### config.mk
export PLATFORM = asap7
export DESIGN_NAME = sdram_page_arbiter
export DESIGN_NICKNAME = d
export VERILOG_FILES = /design/src/rtl/sdram_page_arbiter.sv
export SDC_FILE = /design/constraint.sdc
export NUM_CORES = 1
export LEC_CHECK = 0
export BUFFER_PORTS_ARGS = -buffer_cell BUFx2_ASAP7_75t_R
export CAP_MARGIN = 20
export CORE_MARGIN = 1
export CORE_UTILIZATION = 31
export CORNER = BC
export CTS_CLUSTER_DIAMETER = 20
export DETAILED_ROUTE_END_ITERATION = 8
export GPL_TIMING_DRIVEN = 0
export PLACE_DENSITY = 0.58
export SLEW_MARGIN = 20
export SYNTH_ARGS = -nofsm -noshare
export SYNTH_HDL_FRONTEND = slang
export SYNTH_SLANG_ARGS = --single-unit
export TNS_END_PERCENT = 1
### constraint.sdc
# times in ps, capacitances in fF
create_clock -name sdram_clk -period 650 [get_ports sdram_clk]
set_input_delay 0 -clock sdram_clk [delete_from_list [all_inputs] [get_ports sdram_clk]]
set_output_delay 0 -clock sdram_clk [all_outputs]
set_load 2 [all_outputs]
### src/rtl/sdram_page_arbiter.sv
// Round-robin page-transfer arbiter between per-channel FIFOs and sdramctrl.
// Each channel owns a wrapping row pointer inside its own SDRAM region.
module sdram_page_arbiter #(
  parameter int NUM_CH     = 4,
  parameter int ROW_W      = 15,
  parameter int LVL_W      = 12,
  parameter int FIFO_DEPTH = 2048,
  parameter int PAGE_WORDS = 512,
  parameter int CH_W       = (NUM_CH > 1) ? $clog2(NUM_CH) : 1
) (
  input  logic                    sdram_clk,
  input  logic                    async_rst_n,
  input  logic [NUM_CH-1:0]       ch_en,
  input  logic [NUM_CH-1:0]       ch_dir,
  input  logic [NUM_CH*LVL_W-1:0] ch_level,
  input  logic [NUM_CH*ROW_W-1:0] ch_base_row,
  input  logic [NUM_CH*ROW_W-1:0] ch_num_rows,
  input  logic [NUM_CH-1:0]       ch_restart,
  output logic                    cmd_pagewrite,
  output logic                    cmd_pageread,
  output logic [ROW_W-1:0]        rowaddr,
  input  logic                    cmd_ack,
  input  logic                    cmd_done,
  output logic [CH_W-1:0]         grant_ch,
  output logic                    grant_valid,
  output logic [NUM_CH-1:0]       ch_page_done,
  output logic [1:0]              fsm_state
);

  // Handshake: cmd_pagewrite/cmd_pageread act as valid and cmd_ack as ready;
  // the command is transferred in the cycle both are high, after which the
  // request drops and the arbiter holds the grant until cmd_done.

  localparam int PAD_CH = 1 << CH_W;
  localparam int RD_MAX = FIFO_DEPTH - PAGE_WORDS;

  typedef enum logic [1:0] {
    ST_IDLE = 2'd0,
    ST_REQ  = 2'd1,
    ST_BUSY = 2'd2
  } state_t;

  state_t            state;
  logic [CH_W-1:0]   last_grant;
  logic              init_done;
  logic [ROW_W-1:0]  ptr      [NUM_CH];
  logic [ROW_W-1:0]  ptr_next [NUM_CH];
  logic [ROW_W-1:0]  base     [NUM_CH];
  logic [ROW_W-1:0]  num_rows [NUM_CH];
  logic [ROW_W-1:0]  limit    [NUM_CH];
  logic [NUM_CH-1:0] ready;
  logic [PAD_CH-1:0] ready_pad;
  logic [PAD_CH-1:0] dir_pad;
  logic              any_ready;
  logic [CH_W-1:0]   sel;
  logic [CH_W-1:0]   cand;
  int                cand_i;

  assign fsm_state = state;

  always_comb begin
    for (int i = 0; i < NUM_CH; i++) begin
      base[i]     = ch_base_row[i*ROW_W +: ROW_W];
      num_rows[i] = ch_num_rows[i*ROW_W +: ROW_W];
      limit[i]    = base[i] + num_rows[i];
      ptr_next[i] = ptr[i] + 1'b1;
      // A zero row count means the region spans the whole row space.
      if ((num_rows[i] != '0) && (ptr_next[i] == limit[i]))
        ptr_next[i] = base[i];
    end
  end

  always_comb begin
    ready = '0;
    for (int i = 0; i < NUM_CH; i++) begin
      if (ch_dir[i])
        ready[i] = ch_en[i] && (int'(ch_level[i*LVL_W +: LVL_W]) >= PAGE_WORDS);
      else
        ready[i] = ch_en[i] && (RD_MAX >= 0) &&
                   (int'(ch_level[i*LVL_W +: LVL_W]) <= RD_MAX);
    end
  end

  always_comb begin
    ready_pad = '0;
    dir_pad   = '0;
    ready_pad[NUM_CH-1:0] = ready;
    dir_pad[NUM_CH-1:0]   = ch_dir;
  end

  // Scan from the farthest candidate down so the channel right after
  // last_grant is the one left selected.
  always_comb begin
    any_ready = 1'b0;
    sel       = '0;
    cand_i    = 0;
    cand      = '0;
    for (int k = NUM_CH; k >= 1; k--) begin
      cand_i = (int'(last_grant) + k) % NUM_CH;
      cand   = CH_W'(cand_i);
      if (ready_pad[cand]) begin
        any_ready = 1'b1;
        sel       = cand;
      end
    end
  end

  always_ff @(posedge sdram_clk or negedge async_rst_n) begin
    if (!async_rst_n) begin
      state         <= ST_IDLE;
      cmd_pagewrite <= 1'b0;
      cmd_pageread  <= 1'b0;
      grant_valid   <= 1'b0;
      ch_page_done  <= '0;
      grant_ch      <= '0;
      rowaddr       <= '0;
      last_grant    <= CH_W'(NUM_CH - 1);
      init_done     <= 1'b0;
      for (int i = 0; i < NUM_CH; i++) ptr[i] <= '0;
    end else begin
      init_done    <= 1'b1;
      ch_page_done <= '0;

      // Restart has priority over the post-ack increment.
      for (int i = 0; i < NUM_CH; i++) begin
        if (!init_done || ch_restart[i])
          ptr[i] <= base[i];
        else if ((state == ST_REQ) && cmd_ack && (grant_ch == CH_W'(i)))
          ptr[i] <= ptr_next[i];
      end

      case (state)
        ST_IDLE: begin
          if (any_ready) begin
            grant_ch      <= sel;
            grant_valid   <= 1'b1;
            cmd_pagewrite <= dir_pad[sel];
            cmd_pageread  <= ~dir_pad[sel];
            rowaddr       <= init_done ? ptr[sel] : base[sel];
            state         <= ST_REQ;
          end
        end
        ST_REQ: begin
          if (cmd_ack) begin
            cmd_pagewrite <= 1'b0;
            cmd_pageread  <= 1'b0;
            state         <= ST_BUSY;
          end
        end
        ST_BUSY: begin
          if (cmd_done) begin
            for (int i = 0; i < NUM_CH; i++)
              if (grant_ch == CH_W'(i)) ch_page_done[i] <= 1'b1;
            last_grant  <= grant_ch;
            grant_valid <= 1'b0;
            state       <= ST_IDLE;
          end
        end
        default: state <= ST_IDLE;
      endcase
    end
  end

endmodule

Yosys cells after proc, flatten, opt, wreduce, memory -nomap -nowiden
Index checks and enable logic that the tools add are counted.
{"block": "classes", "addsub": 12, "magnitude_cmp": 14, "eq_ne": 12, "muxes": 59, "bitwise": 2, "reduce_logical": 39}
{"op": "15-bit 2-to-1 mux", "n": 17}
{"op": "15-bit by 1-bit adder with 15-bit output (second input constant)", "n": 4}
{"op": "15-bit adder", "n": 4}
{"op": "15-bit binary-select mux with 2-bit select", "n": 2}
{"op": "15-bit == test", "n": 4}
{"op": "15-bit nonzero test", "n": 4}
{"op": "12-bit by 10-bit greater-or-equal comparator with 1-bit output (second input constant)", "n": 4}
{"op": "12-bit by 11-bit <= comparator with 1-bit output (second input constant)", "n": 4}
{"op": "1-bit 2-to-1 mux", "n": 22}
{"op": "1-bit logical AND", "n": 17}
{"op": "2-bit by 3-bit < comparator with 1-bit output (second input constant)", "n": 5}
{"op": "2-bit 2-to-1 mux", "n": 7}
{"op": "2-bit nonzero test", "n": 6}
{"op": "1-bit binary-select mux with 2-bit select", "n": 5}
{"op": "3-bit AND reduction", "n": 3}
{"op": "4-bit 2-to-1 mux", "n": 2}
{"op": "2-bit == test (second input constant)", "n": 3}
{"op": "2-bit inequality test (second input constant)", "n": 3}
{"op": "1-bit one-hot mux with 2 select lines", "n": 3}
{"op": "2-bit one-hot mux with 3 select lines", "n": 1}
{"op": "2-bit by 1-bit adder with 2-bit output (second input constant)", "n": 2}
{"op": "2-bit adder (second input constant)", "n": 2}
{"op": "2-bit by 1-bit == test with 1-bit output (second input constant)", "n": 2}
{"op": "2-bit zero test", "n": 2}
{"op": "6 further kinds", "n": 10}
{"block": "totals", "register_bits": 89, "input_bits": 184, "out_inout_bits": 26, "elab_cells": 151}

Depth between registers and ports, before layout
Gate-level depths: netlist of run 1.
{"block": "depth", "word_depth": 14, "mapped_depth": 15, "mapped_depth_nobuf": 13}

Worst setup path before layout of run 1
OpenSTA, ideal clock, no wires.
{"block": "synth_path", "path_type": "register to register", "startpoint": "register ptr[2] (netlist name)", "endpoint": "register ptr[14] (netlist name)", "setup_time_ps": 14.8, "arrival_ps": 402.5, "t_required_ps": 635.2, "slack_ps": 232.7, "stages_incl_launch_ff": 15, "path_buffers": 3, "period_less_slack_ps": 417.3, "cell_sequence": "DFFASRHQNx1 > BUFx2 > OR5x1 > OR4x1 > OR4x1 > OR2x2 > OR3x1 > XNOR2x2 > XNOR2x2 > AND3x1 > OA211x2 > BUFx3 > BUFx2 > OAI21x1 > OA222x2"}
{"block": "synth_between", "elab_chain_len": 6}
{"element": "from (decl)", "line": "46", "rtl": "logic [ROW_W-1:0] ptr [NUM_CH];"}
{"element": "from (signal, indexed assignment)", "line": "127", "rtl": "ptr[i] <= base[i];"}
{"element": "from (signal, indexed assignment)", "line": "129", "rtl": "ptr[i] <= ptr_next[i];"}
{"element": "15-bit by 1-bit adder with 15-bit output *", "line": "66", "rtl": "ptr_next[i] = ptr[i] + 1'b1;"}
{"element": "15-bit == test", "line": "68", "rtl": "if ((num_rows[i] != '0) && (ptr_next[i] == limit[i]))"}
{"element": "1-bit logical AND", "line": "68"}
{"element": "15-bit 2-to-1 mux *", "line": "68"}
{"element": "15-bit 2-to-1 mux *", "line": "128", "rtl": "else if ((state == ST_REQ) && cmd_ack && (grant_ch == CH_W'(i)))"}
{"element": "15-bit 2-to-1 mux *", "line": "126", "rtl": "if (!init_done || ch_restart[i])"}
Every way passes the cells marked *; elsewhere a longest branch is shown, timed or not. The select of a mux whose other input is x is not followed.
A chain may end at the register's enable or synchronous reset.

Final worst setup path of run 1
{"block": "layout_path", "startpoint": "register ptr[4] (netlist name)", "endpoint": "register ptr[14] (netlist name)"}
Same word-level chain as after synthesis.

==> results.yml, run 1 <==
hold_path:
  worstHoldEndpoint: "ptr[25]"
  hold_class: "primary input to register"
  hold_start: "ch_base_row[40]"
  holdPathStages: 4
clock_tree:
  cts-root-buf: "BUFx8"
  h-tree-depth: 3
  cts_tree: "built"
  clk_pin_slew_ps: 14
  cts_setup_buffers: 0
  clkLatencyLatePin_ps: 44
  numClockSinks: 89
  cts_made_buffers: 9
  clk_path_buf_depth: 2
setup_path:
  slowest_stage: "DFFASRHQNx1"
  r2r_end: "ptr[14]"
  cp_max_fo: 10
  rr_startpoint: "ptr[4]"
  cp-end-kind: "register"
  max_stage_delay_ps: 59
  worst-endpoint-required_ps: 679
  r2r_cells: 13
  crit_chain: "OR5x1 -> OR4x1 -> OR4x1 -> OR2x2 -> OR3x1 -> XNOR2x2 -> XNOR2x2 -> AND3x1 -> OA211x2 -> BUFx3 -> BUFx2 -> OAI21x1 -> OA222x2"
  arrival_ps: 497
  r2r_slack_ps: 183
  setup.worst_path.class: "register to register"
  worstSetupStartpointType: "register"
floorplanning:
  num_rows: 89
  start_util_pct: 31.3
  dieWidth_um: 26.2
  io_pins: 210
  die-area_sq_um: 689
  core_sq_um: 581
  die_h_um: 26.2
global_route:
  grt_max_degree: 45
  grt-ovfl-total: 0
  grt_pass1_vias: 14600
  grtUsageTotal_pct: 9.05
  grt_pass1_wl_mm: 7.99
sta:
  hold_viol_final: 0
  fmax_mhz: 2140
  clock_skew_ps: 2.96
  drv_slew: 0
  finalCritPeriodShare_pct: 71.9
  rsz0062_at_grt: "false"
  fin_crit_ps: 467
  relSlewSlack_pct: 69.8
  worstMarginPinSlew_ps: 96.6
  fin_setup_tns_ps: 0
  setup_viol: 0
logic_synthesis:
  yosys.area.top_type_share_pct: 18.5
  synth_area_leaders: "DFFASRHQNx1, XNOR2x2, NAND2x1, XOR2x2, OA211x2"
  synth_top_area_cell: "DFFASRHQNx1"
  ys_types: 42
  ys.warnings.count: 1
  synth_comb_area_leader: "simple AND/OR/NAND/NOR gates"
  synth.avg_cell_area_sq_um: 0.121
  synthCells: 1508
  synthAdderAreaFrac_pct: 2.61
  post-synth-top-count-cell: "XNOR2x2"
  synthXorXnorAreaFrac_pct: 18.7
  syn_area_sq_um: 182
  synth_commonest_cells: "XNOR2x2, NAND2x1, INVx1"
  ys.flop_type: "DFFASRHQNx1"
  ys_seq_area_share_pct: 18.5
  async_flop_share_pct: 100
  ys_ff_latch: 89
  synthSimpleGateAreaFrac_pct: 29.7
  synth_compound_area_share_pct: 23.9
layout:
  nFillCells: 2947
  antenna_cells: 0
  fin_nets: 2062
  final_area_sq_um: 214
  area_growth_pct: 17.2
  drive_gt1_share_pct: 50.0
detailed_routing:
  wl_m2_mm: 2.05
  dr.pass1.iters: 4
  wl_per_cell_um: 2.59
  drtIter0Drc: 426
  num_vias: 16100
  wl_m3_mm: 2.61
  dr_wl_m4_um: 440
  drc: 0
  ant_nets: 0
  vias_per_cell: 7.82
  wl_mm: 5.32
status:
  status: "finished, final reports clean"
flow_run:
  maxCapViolations: 0
power_and_ir_drop:
  powerDensity_mw_per_mm2: 6700
  ir_worst_vdd_mv: 1.57
  total_power_mw: 1.43
  leakagePower_nw: 138
placed_design:
  post-dp-hpwl_mm: 4.37
  gp_congestion: 0.607
  io_buffers: 194
  placed_area_sq_um: 206
[layer usage]
layer	GRT usage, %	part of all wire, %
M3	18.6	49
M6	0	0
M5	2.42	3.9
M7	0.233	0.28
M2	20.9	38
M4	1.86	8.3
[cell type report]
type	instances	area [sq um]	area share (%)
plain buffers	96	7.22	3.38
clock buffers	13	2.13	0.997
clock inverters	3	0.277	0.130
inverters	113	4.94	2.31
multi-input cells	1209	136	63.8
flip-flops and latches	89	33.7	15.8
well taps	178	5.19	2.43
tie cells	90	3.94	1.84
repair buffers	266	19.9	9.32
[through the flow]
stage | hold WS, ps | worst slack, ps | util (%) | cells
floorplan | -25.8 | 233 | - | 1597
global placement | 18.0 | 192 | 35.3 | 1969
detailed placement | -0.996 | 195 | 35.5 | 1971
CTS | 0.213 | 190 | 36.7 | 2057
global route | 1.91 | 176 | 36.7 | 2057
finish | 2.15 | 183 | 36.7 | 2057
[cell usage in the layout (no fill, tap or decap), drive strengths merged, types with 6 or more instances in the layout]
master     netlist  final
AO32            12     12
OAI22           14     14
OR4             46     46
NAND3            6      6
INV            113    116
XOR2            59     59
OR2             63     63
OR3            102    102
AND2            89     89
AOI22           11     11
OA21            66     66
BUF             96    375
MAJ             30     30
OAI21           30     30
NOR2            51     51
OR5             20     20
AND5             8      8
AND3            59     59
AND4            21     21
AOI21           26     26
OA31             6      6
OA211           77     77
XNOR2          153    153
AO21            90     90
OA22             8      8
TIEHI            1     90
NAND2          122    122
AO31             6      6
AO221           10     10
DFFASRHQN       89     89
[critical path: cells and delay by family, from the launching register on]
kind                   cells  cell delay, ps
XOR/XNOR                   2              55
flip-flops                 1              59
AND/OR/NAND/NOR            6             211
AO/OA/AOI/OAI              3              75
buffers and inverters      2              45
[worst max-delay path by stage]
stage               startpoint      end  slack [ps]
floorplan               ptr[2]  ptr[14]         233
global placement        ptr[4]  ptr[14]         192
detailed placement      ptr[4]  ptr[14]         195
CTS                     ptr[4]  ptr[14]         190
global route            ptr[4]  ptr[14]         176
finish                  ptr[4]  ptr[14]         183
[power breakdown]
part	internal [mW]	leakage (nW)	switching, mW
Sequential	0.255	10.5	0.0542
Clock	0.0867	2.05	0.0782
Combinational	0.506	125	0.450
[kinds of logic (layout without fill, tap and decap cells)]
logic type	count (synthesis)	in the layout
AND/OR/NAND/NOR	590	590
adder cells (fa/ha/maj)	34	34
XOR/XNOR	212	212
flip-flops	89	89
other	1	90
AO/OA/AOI/OAI	373	373
buffers and inverters	209	491
[registers in the layout, summed over array words and instances, names as in the netlist]
signal / cells
ptr: 60
rowaddr: 15
ch_page_done: 4
fsm_state: 2
grant_ch: 2
last_grant: 2
cmd_pageread: 1
cmd_pagewrite: 1
grant_valid: 1
init_done: 1
[what timing repair did]
item,4_1_cts,5_1_grt
endpoints found under the hold margin,139,0
hold buffers,70,0
resized for setup,0,0
setup endpoints to repair,0,0
Power figures use the tool's default switching activity.
==> run 2, diff against run 1 <==
ABC_AREA = 1   (was unset)
clock period = 460 ps   (was 650 ps; I/O delays follow)
==> results.yml, run 2 <==
floorplanning:
  start_util_pct: 31.3
  die-area_sq_um: 807
  core_sq_um: 690
  num_rows: 97
  io_pins: 210
  dieWidth_um: 28.4
  die_h_um: 28.4
flow_run:
  maxCapViolations: 0
setup_path:
  cp_max_fo: 10
  r2r_cells: 17
  slowest_stage: "DFFASRHQNx1"
  arrival_ps: 431
  cp_top_family: "simple AND/OR/NAND/NOR gates"
  worst-endpoint-required_ps: 493
  r2r_end: "ptr[48]"
  crit_chain: "NOR2x2 -> NAND2x2 -> NOR2x2 -> NAND2x2 -> NOR2x2 -> NAND2x2 -> XOR2x2 -> XNOR2x2 -> XOR2x1 -> INVx1 -> NOR3x1 -> AOI21x1 -> BUFx6f -> OAI21x1 -> BUFx2 -> OAI21x1 -> BUFx2"
  setup.worst_path.class: "register to register"
  crit_buf_inv: 4
  max_stage_delay_ps: 60
  cp-end-kind: "register"
  r2r_slack_ps: 62
  rr_startpoint: "ptr[46]"
  worstSetupStartpointType: "register"
detailed_routing:
  drc: 0
  wl_mm: 6.00
  wl_per_cell_um: 2.27
  num_vias: 17700
  ant_nets: 0
  dr.pass1.iters: 6
  drtIter0Drc: 179
  vias_per_cell: 6.70
placed_design:
  gp_congestion: 0.596
  io_buffers: 204
  post-dp-hpwl_mm: 5.12
layout:
  largest_register_ffs: 60
  area_growth_pct: 18.6
  regMostFlops: "ptr"
  layout_common_cells: "BUFx2, NOR2x1, INVx1"
  drive_gt1_share_pct: 31.9
  reg.largest.list: "ptr: 60 flops, rowaddr: 15 flops, ch_page_done: 4 flops"
  antenna_cells: 0
  fin_nets: 2578
  mostFrequentLayoutCell: "BUFx2"
clock_tree:
  numClockSinks: 89
  h-tree-depth: 3
  cts_tree: "built"
  cts_made_buffers: 9
  cts-root-buf: "BUFx8"
  clk_pin_slew_ps: 15
  clk_path_buf_depth: 2
  clkLatencyLatePin_ps: 45
logic_synthesis:
  ys.flop_type: "DFFASRHQNx1"
  ys_types: 39
  synth_area_leaders: "DFFASRHQNx1, OAI21x1, AOI21x1, NOR2x1, NAND2x1"
  ys.warnings.count: 1
  synthCells: 1927
  synth_top_area_cell: "DFFASRHQNx1"
  ys_ff_latch: 89
  synth.avg_cell_area_sq_um: 0.112
  syn_area_sq_um: 216
  async_flop_share_pct: 100
  yosys.area.top_type_share_pct: 15.6
  synth_commonest_cells: "NOR2x1, INVx1, NAND2x1"
  ys_seq_area_share_pct: 15.6
  post-synth-top-count-cell: "NOR2x1"
sta:
  clock_skew_ps: 3.12
  worstMarginPinSlew_ps: 93.5
  drv_slew: 0
  fin_setup_tns_ps: 0
  setup_viol: 0
  fmax_mhz: 2510
  fin_crit_ps: 398
  rsz0062_at_grt: "false"
  hold_viol_final: 0
  relSlewSlack_pct: 70.8
  finalCritPeriodShare_pct: 86.6
hold_path:
  hold_start: "ch_base_row[1]"
  worstHoldEndpoint: "ptr[46]"
  hold_class: "primary input to register"
  holdPathStages: 5
global_route:
  grt_max_degree: 42
  grt_pass1_vias: 16700
  grt-ovfl-total: 0
  grt_pass1_wl_mm: 9.06
  grtUsageTotal_pct: 8.97
power_and_ir_drop:
  powerDensity_mw_per_mm2: 11300
  leakagePower_nw: 146
  ir_worst_vdd_mv: 8.96
  total_power_mw: 2.90
status:
  status: "finished, final reports clean"
==> run 2: changes by cell type after synthesis, moves of 99 or more <==
cell     before  now
INVx1       113  271
OR3x1       102    3
NAND2x1     122  269
XNOR2x2     153   41
AOI21x1      26  223
OAI21x1      30  250
NOR2x1       51  281
==> run 2: routing by layer <==
metal | global-route usage [%] | routed length (um) | vias to the layer above
M3 | 18.2 | 2890 | 869
M2 | 21.5 | 2410 | 9769
M1 | - | - | 6956
M6 | 0 | 0 | 0
M5 | 0.965 | 96 | 0
M7 | 0 | 0 | -
M4 | 2.76 | 601 | 89
==> run 2: repair_timing <==
action	CTS	global route
endpoints found under the hold margin	134	0
resized for setup	0	0
hold buffers	157	0
endpoints found under the setup margin	0	0
setup buffers	0	0
==> run 2: worst reg2reg max path, delay by kind of cell, from the launching register on <==
family	cells	stage delay [ps]
buffers and inverters	4	68
flip-flops	1	60
XOR/XNOR	3	78
AND/OR/NAND/NOR	7	129
AO/OA/AOI/OAI	3	52
==> run 2: power by group <==
group	switching (mW)	total, mW	internal, mW
registers	0.0708	0.435	0.365
clock network	0.118	0.217	0.0993
logic	1.42	2.25	0.834
total	1.61	2.90	1.30
==> run 2: worst max-delay path by stage <==
stage / slack (ps) / depth (start not counted) / startpoint / endpoint
6_report: 62 / 17 / ptr[46] / ptr[48]
5_1_grt: 46 / 17 / ptr[46] / ptr[48]
4_1_cts: 67 / 17 / ptr[46] / ptr[48]
3_5_place_dp: 90 / 15 / ptr[46] / ptr[56]
3_3_place_gp: 95 / 15 / ptr[46] / ptr[56]
2_1_floorplan: 120 / 15 / ptr[46] / ptr[49]
==> run 2: kinds of logic (layout without fill, tap and decap cells) <==
| group | after synthesis | after routing | share of synthesized area [%] |
|---|---|---|---|
| XOR/XNOR | 169 | 169 | 12.5 |
| adder cells (fa/ha/maj) | 8 | 8 | 0.620 |
| other | 1 | 90 | 0.0202 |
| flip-flops | 89 | 89 | 15.6 |
| AND/OR/NAND/NOR | 780 | 780 | 34.4 |
| buffers and inverters | 334 | 713 | 7.92 |
| AO/OA/AOI/OAI | 546 | 546 | 28.8 |
==> run 2: area by class of cell <==
type,instances,area (sq um)
fill,3461,434
multi-input combinational,1503,165
sequential,89,33.7
timing repair buffer,363,27.0
inverter,277,12.2
tap,243,7.09
buffer,57,4.93
tie,90,3.94
clock buffer,10,1.65
clock inverter,6,0.510
==> run 2: through the flow <==
stage	cell area, sq um	worst slack [ps]	instances	utilization, %	hold slack [ps]
finish	256	61.5	2638	37.1	2.24
global route	256	46.4	2638	37.1	0.102
CTS	256	66.5	2638	37.1	0.0409
detailed placement	243	90.0	2465	35.2	4.39
global placement	242	94.8	2463	35.1	17.5
floorplan	220	120	2016	-	-25.8
==> run 3, diff against run 2 <==
CORE_UTILIZATION = 23   (was 31)
PLACE_DENSITY = 0.49   (was 0.58)
==> results.yml, run 3 (synthesis results as in run 2) <==
sta:
  setup_ws_ps: 67.5
  setup_viol: 0
  finalCritPeriodShare_pct: 85.3
  relSlewSlack_pct: 67.3
  fin_crit_ps: 392
  clock_skew_ps: 3.75
  worstMarginPinSlew_ps: 105
  hold_viol_final: 0
  rsz0062_at_grt: "false"
  fin_setup_tns_ps: 0
  drv_slew: 0
  holdWs_ps: 2.84
  fmax_mhz: 2550
global_route:
  grt_pass1_vias: 17000
  grt-ovfl-total: 0
  grt_pass1_wl_mm: 9.69
  grt_max_degree: 39
  grtUsageTotal_pct: 7.32
layout:
  regMostFlops: "ptr"
  drive_gt1_share_pct: 31.5
  layout_common_cells: "BUFx2, NOR2x1, INVx1"
  largest_register_ffs: 60
  reg.largest.list: "ptr: 60 flops, rowaddr: 15 flops, ch_page_done: 4 flops"
  fin_nets: 2566
  antenna_cells: 0
  area_growth_pct: 18.7
  postLayoutCoreUtil_pct: 27.5
  mostFrequentLayoutCell: "BUFx2"
clock_tree:
  h-tree-depth: 3
  clk_pin_slew_ps: 15
  cts_resized: 0
  cts-root-buf: "BUFx8"
  clk_path_buf_depth: 2
  ctsHoldBuffers: 145
  cts_made_buffers: 9
  cts_setup_buffers: 0
  cts_tree: "built"
  numClockSinks: 89
  clkLatencyLatePin_ps: 45
detailed_routing:
  drtIter0Drc: 173
  wl_m2_mm: 2.68
  dr_wl_m4_um: 629
  drc: 0
  ant_nets: 0
  dr.pass1.iters: 4
  wl_m3_mm: 3.04
  vias_per_cell: 6.63
  wl_per_cell_um: 2.45
  wl_mm: 6.52
  num_vias: 17700
floorplanning:
  start_util_pct: 23.1
  die-area_sq_mm: 0.00107
  num_rows: 113
  core_sq_um: 934
  dieWidth_um: 32.7
  io_pins: 210
  die_h_um: 32.7
placed_design:
  gp_congestion: 0.595
  post-dp-hpwl_mm: 5.58
  io_buffers: 204
  dp_slack_ps: 91.0
setup_path:
  cp_top_family: "simple AND/OR/NAND/NOR gates"
  slowest_stage: "DFFASRHQNx1"
  crit_buf_inv: 4
  worst-endpoint-required_ps: 493
  arrival_ps: 425
  path_depth: 17
  crit_chain: "NOR2x2 -> NAND2x2 -> NOR2x2 -> NAND2x2 -> NOR2x2 -> NAND2x2 -> XOR2x2 -> XNOR2x2 -> XOR2x1 -> INVx1 -> NOR3x1 -> AOI21x1 -> BUFx6f -> OAI21x1 -> BUFx2 -> OAI21x1 -> BUFx2"
  setup.worst_path.class: "register to register"
  worstSetupStartpointType: "register"
  cp-end-kind: "register"
  r2r_cells: 17
  cp_max_fo: 10
  max_stage_delay_ps: 59
hold_path:
  holdPathStages: 5
  hold_class: "primary input to register"
power_and_ir_drop:
  ir_worst_vdd_mv: 5.39
  leakagePower_nw: 146
  powerDensity_mw_per_mm2: 11400
status:
  status: "finished, final reports clean"
flow_run:
  maxCapViolations: 0
run 3: changes by cell type in the layout (fill, tap and decap cells not counted), sizes merged:
| cell | before | now |
|---|---|---|
| BUF | 430 | 418 |
| INV | 283 | 281 |
run 3: final timing paths:
| kind | end | slack, ps | startpoint |
|---|---|---|---|
| setup / recovery | ptr[48] | 68 | ptr[46] |
| hold / removal | ptr[59] | 3 | ch_base_row[14] |
| setup reg to reg | ptr[48] | 68 | ptr[46] |
| hold reg to reg | grant_valid | 49 | grant_valid |
| max in group asynchronous | last_grant[1] | 401 | async_rst_n |
| min in group asynchronous | rowaddr[6] | 7 | async_rst_n |
run 3: stage by stage:
step	instance area, sq um	cells	power, mW
floorplan	220	2016	2.28
global placement	243	2503	2.64
detailed placement	244	2505	2.66
CTS	257	2664	2.92
global route	257	2664	3.04
finish	257	2664	2.92
run 3: worst register-to-register path, stage delays in order (launching register included):
cell         delay (ps)
DFFASRHQNx1          59
NOR2x2               22
NAND2x2              24
NOR2x2               19
NAND2x2              17
NOR2x2               19
NAND2x2              13
XOR2x2               30
XNOR2x2              27
XOR2x1               20
INVx1                10
NOR3x1               13
AOI21x1              34
BUFx6f               29
OAI21x1               9
BUFx2                15
OAI21x1               8
BUFx2                14
run 3: power by group:
part           total [mW]  switching, mW  leakage (nW)  internal (mW)
clock network       0.221          0.116          1.80          0.104
registers           0.438         0.0735          10.5          0.365
logic                2.26           1.43           133          0.831
total                2.92           1.62           146           1.30
run 3: cell type report:
| class | count | area [sq um] |
|---|---|---|
| plain buffers | 57 | 4.93 |
| clock inverters | 4 | 0.365 |
| well taps | 283 | 8.25 |
| flip-flops and latches | 89 | 33.7 |
| fillers | 4567 | 678 |
| repair buffers | 351 | 26.1 |
| tie cells | 90 | 3.94 |
| inverters | 277 | 12.2 |
| clock buffers | 10 | 1.75 |
| multi-input cells | 1503 | 165 |
run 3: routing by layer:
metal	share of wire (%)	GRT usage, %
M2	41	17.4
M3	47	14.3
M4	9.6	2.60
M5	2.5	1.35
M6	0.015	0
M7	0	0
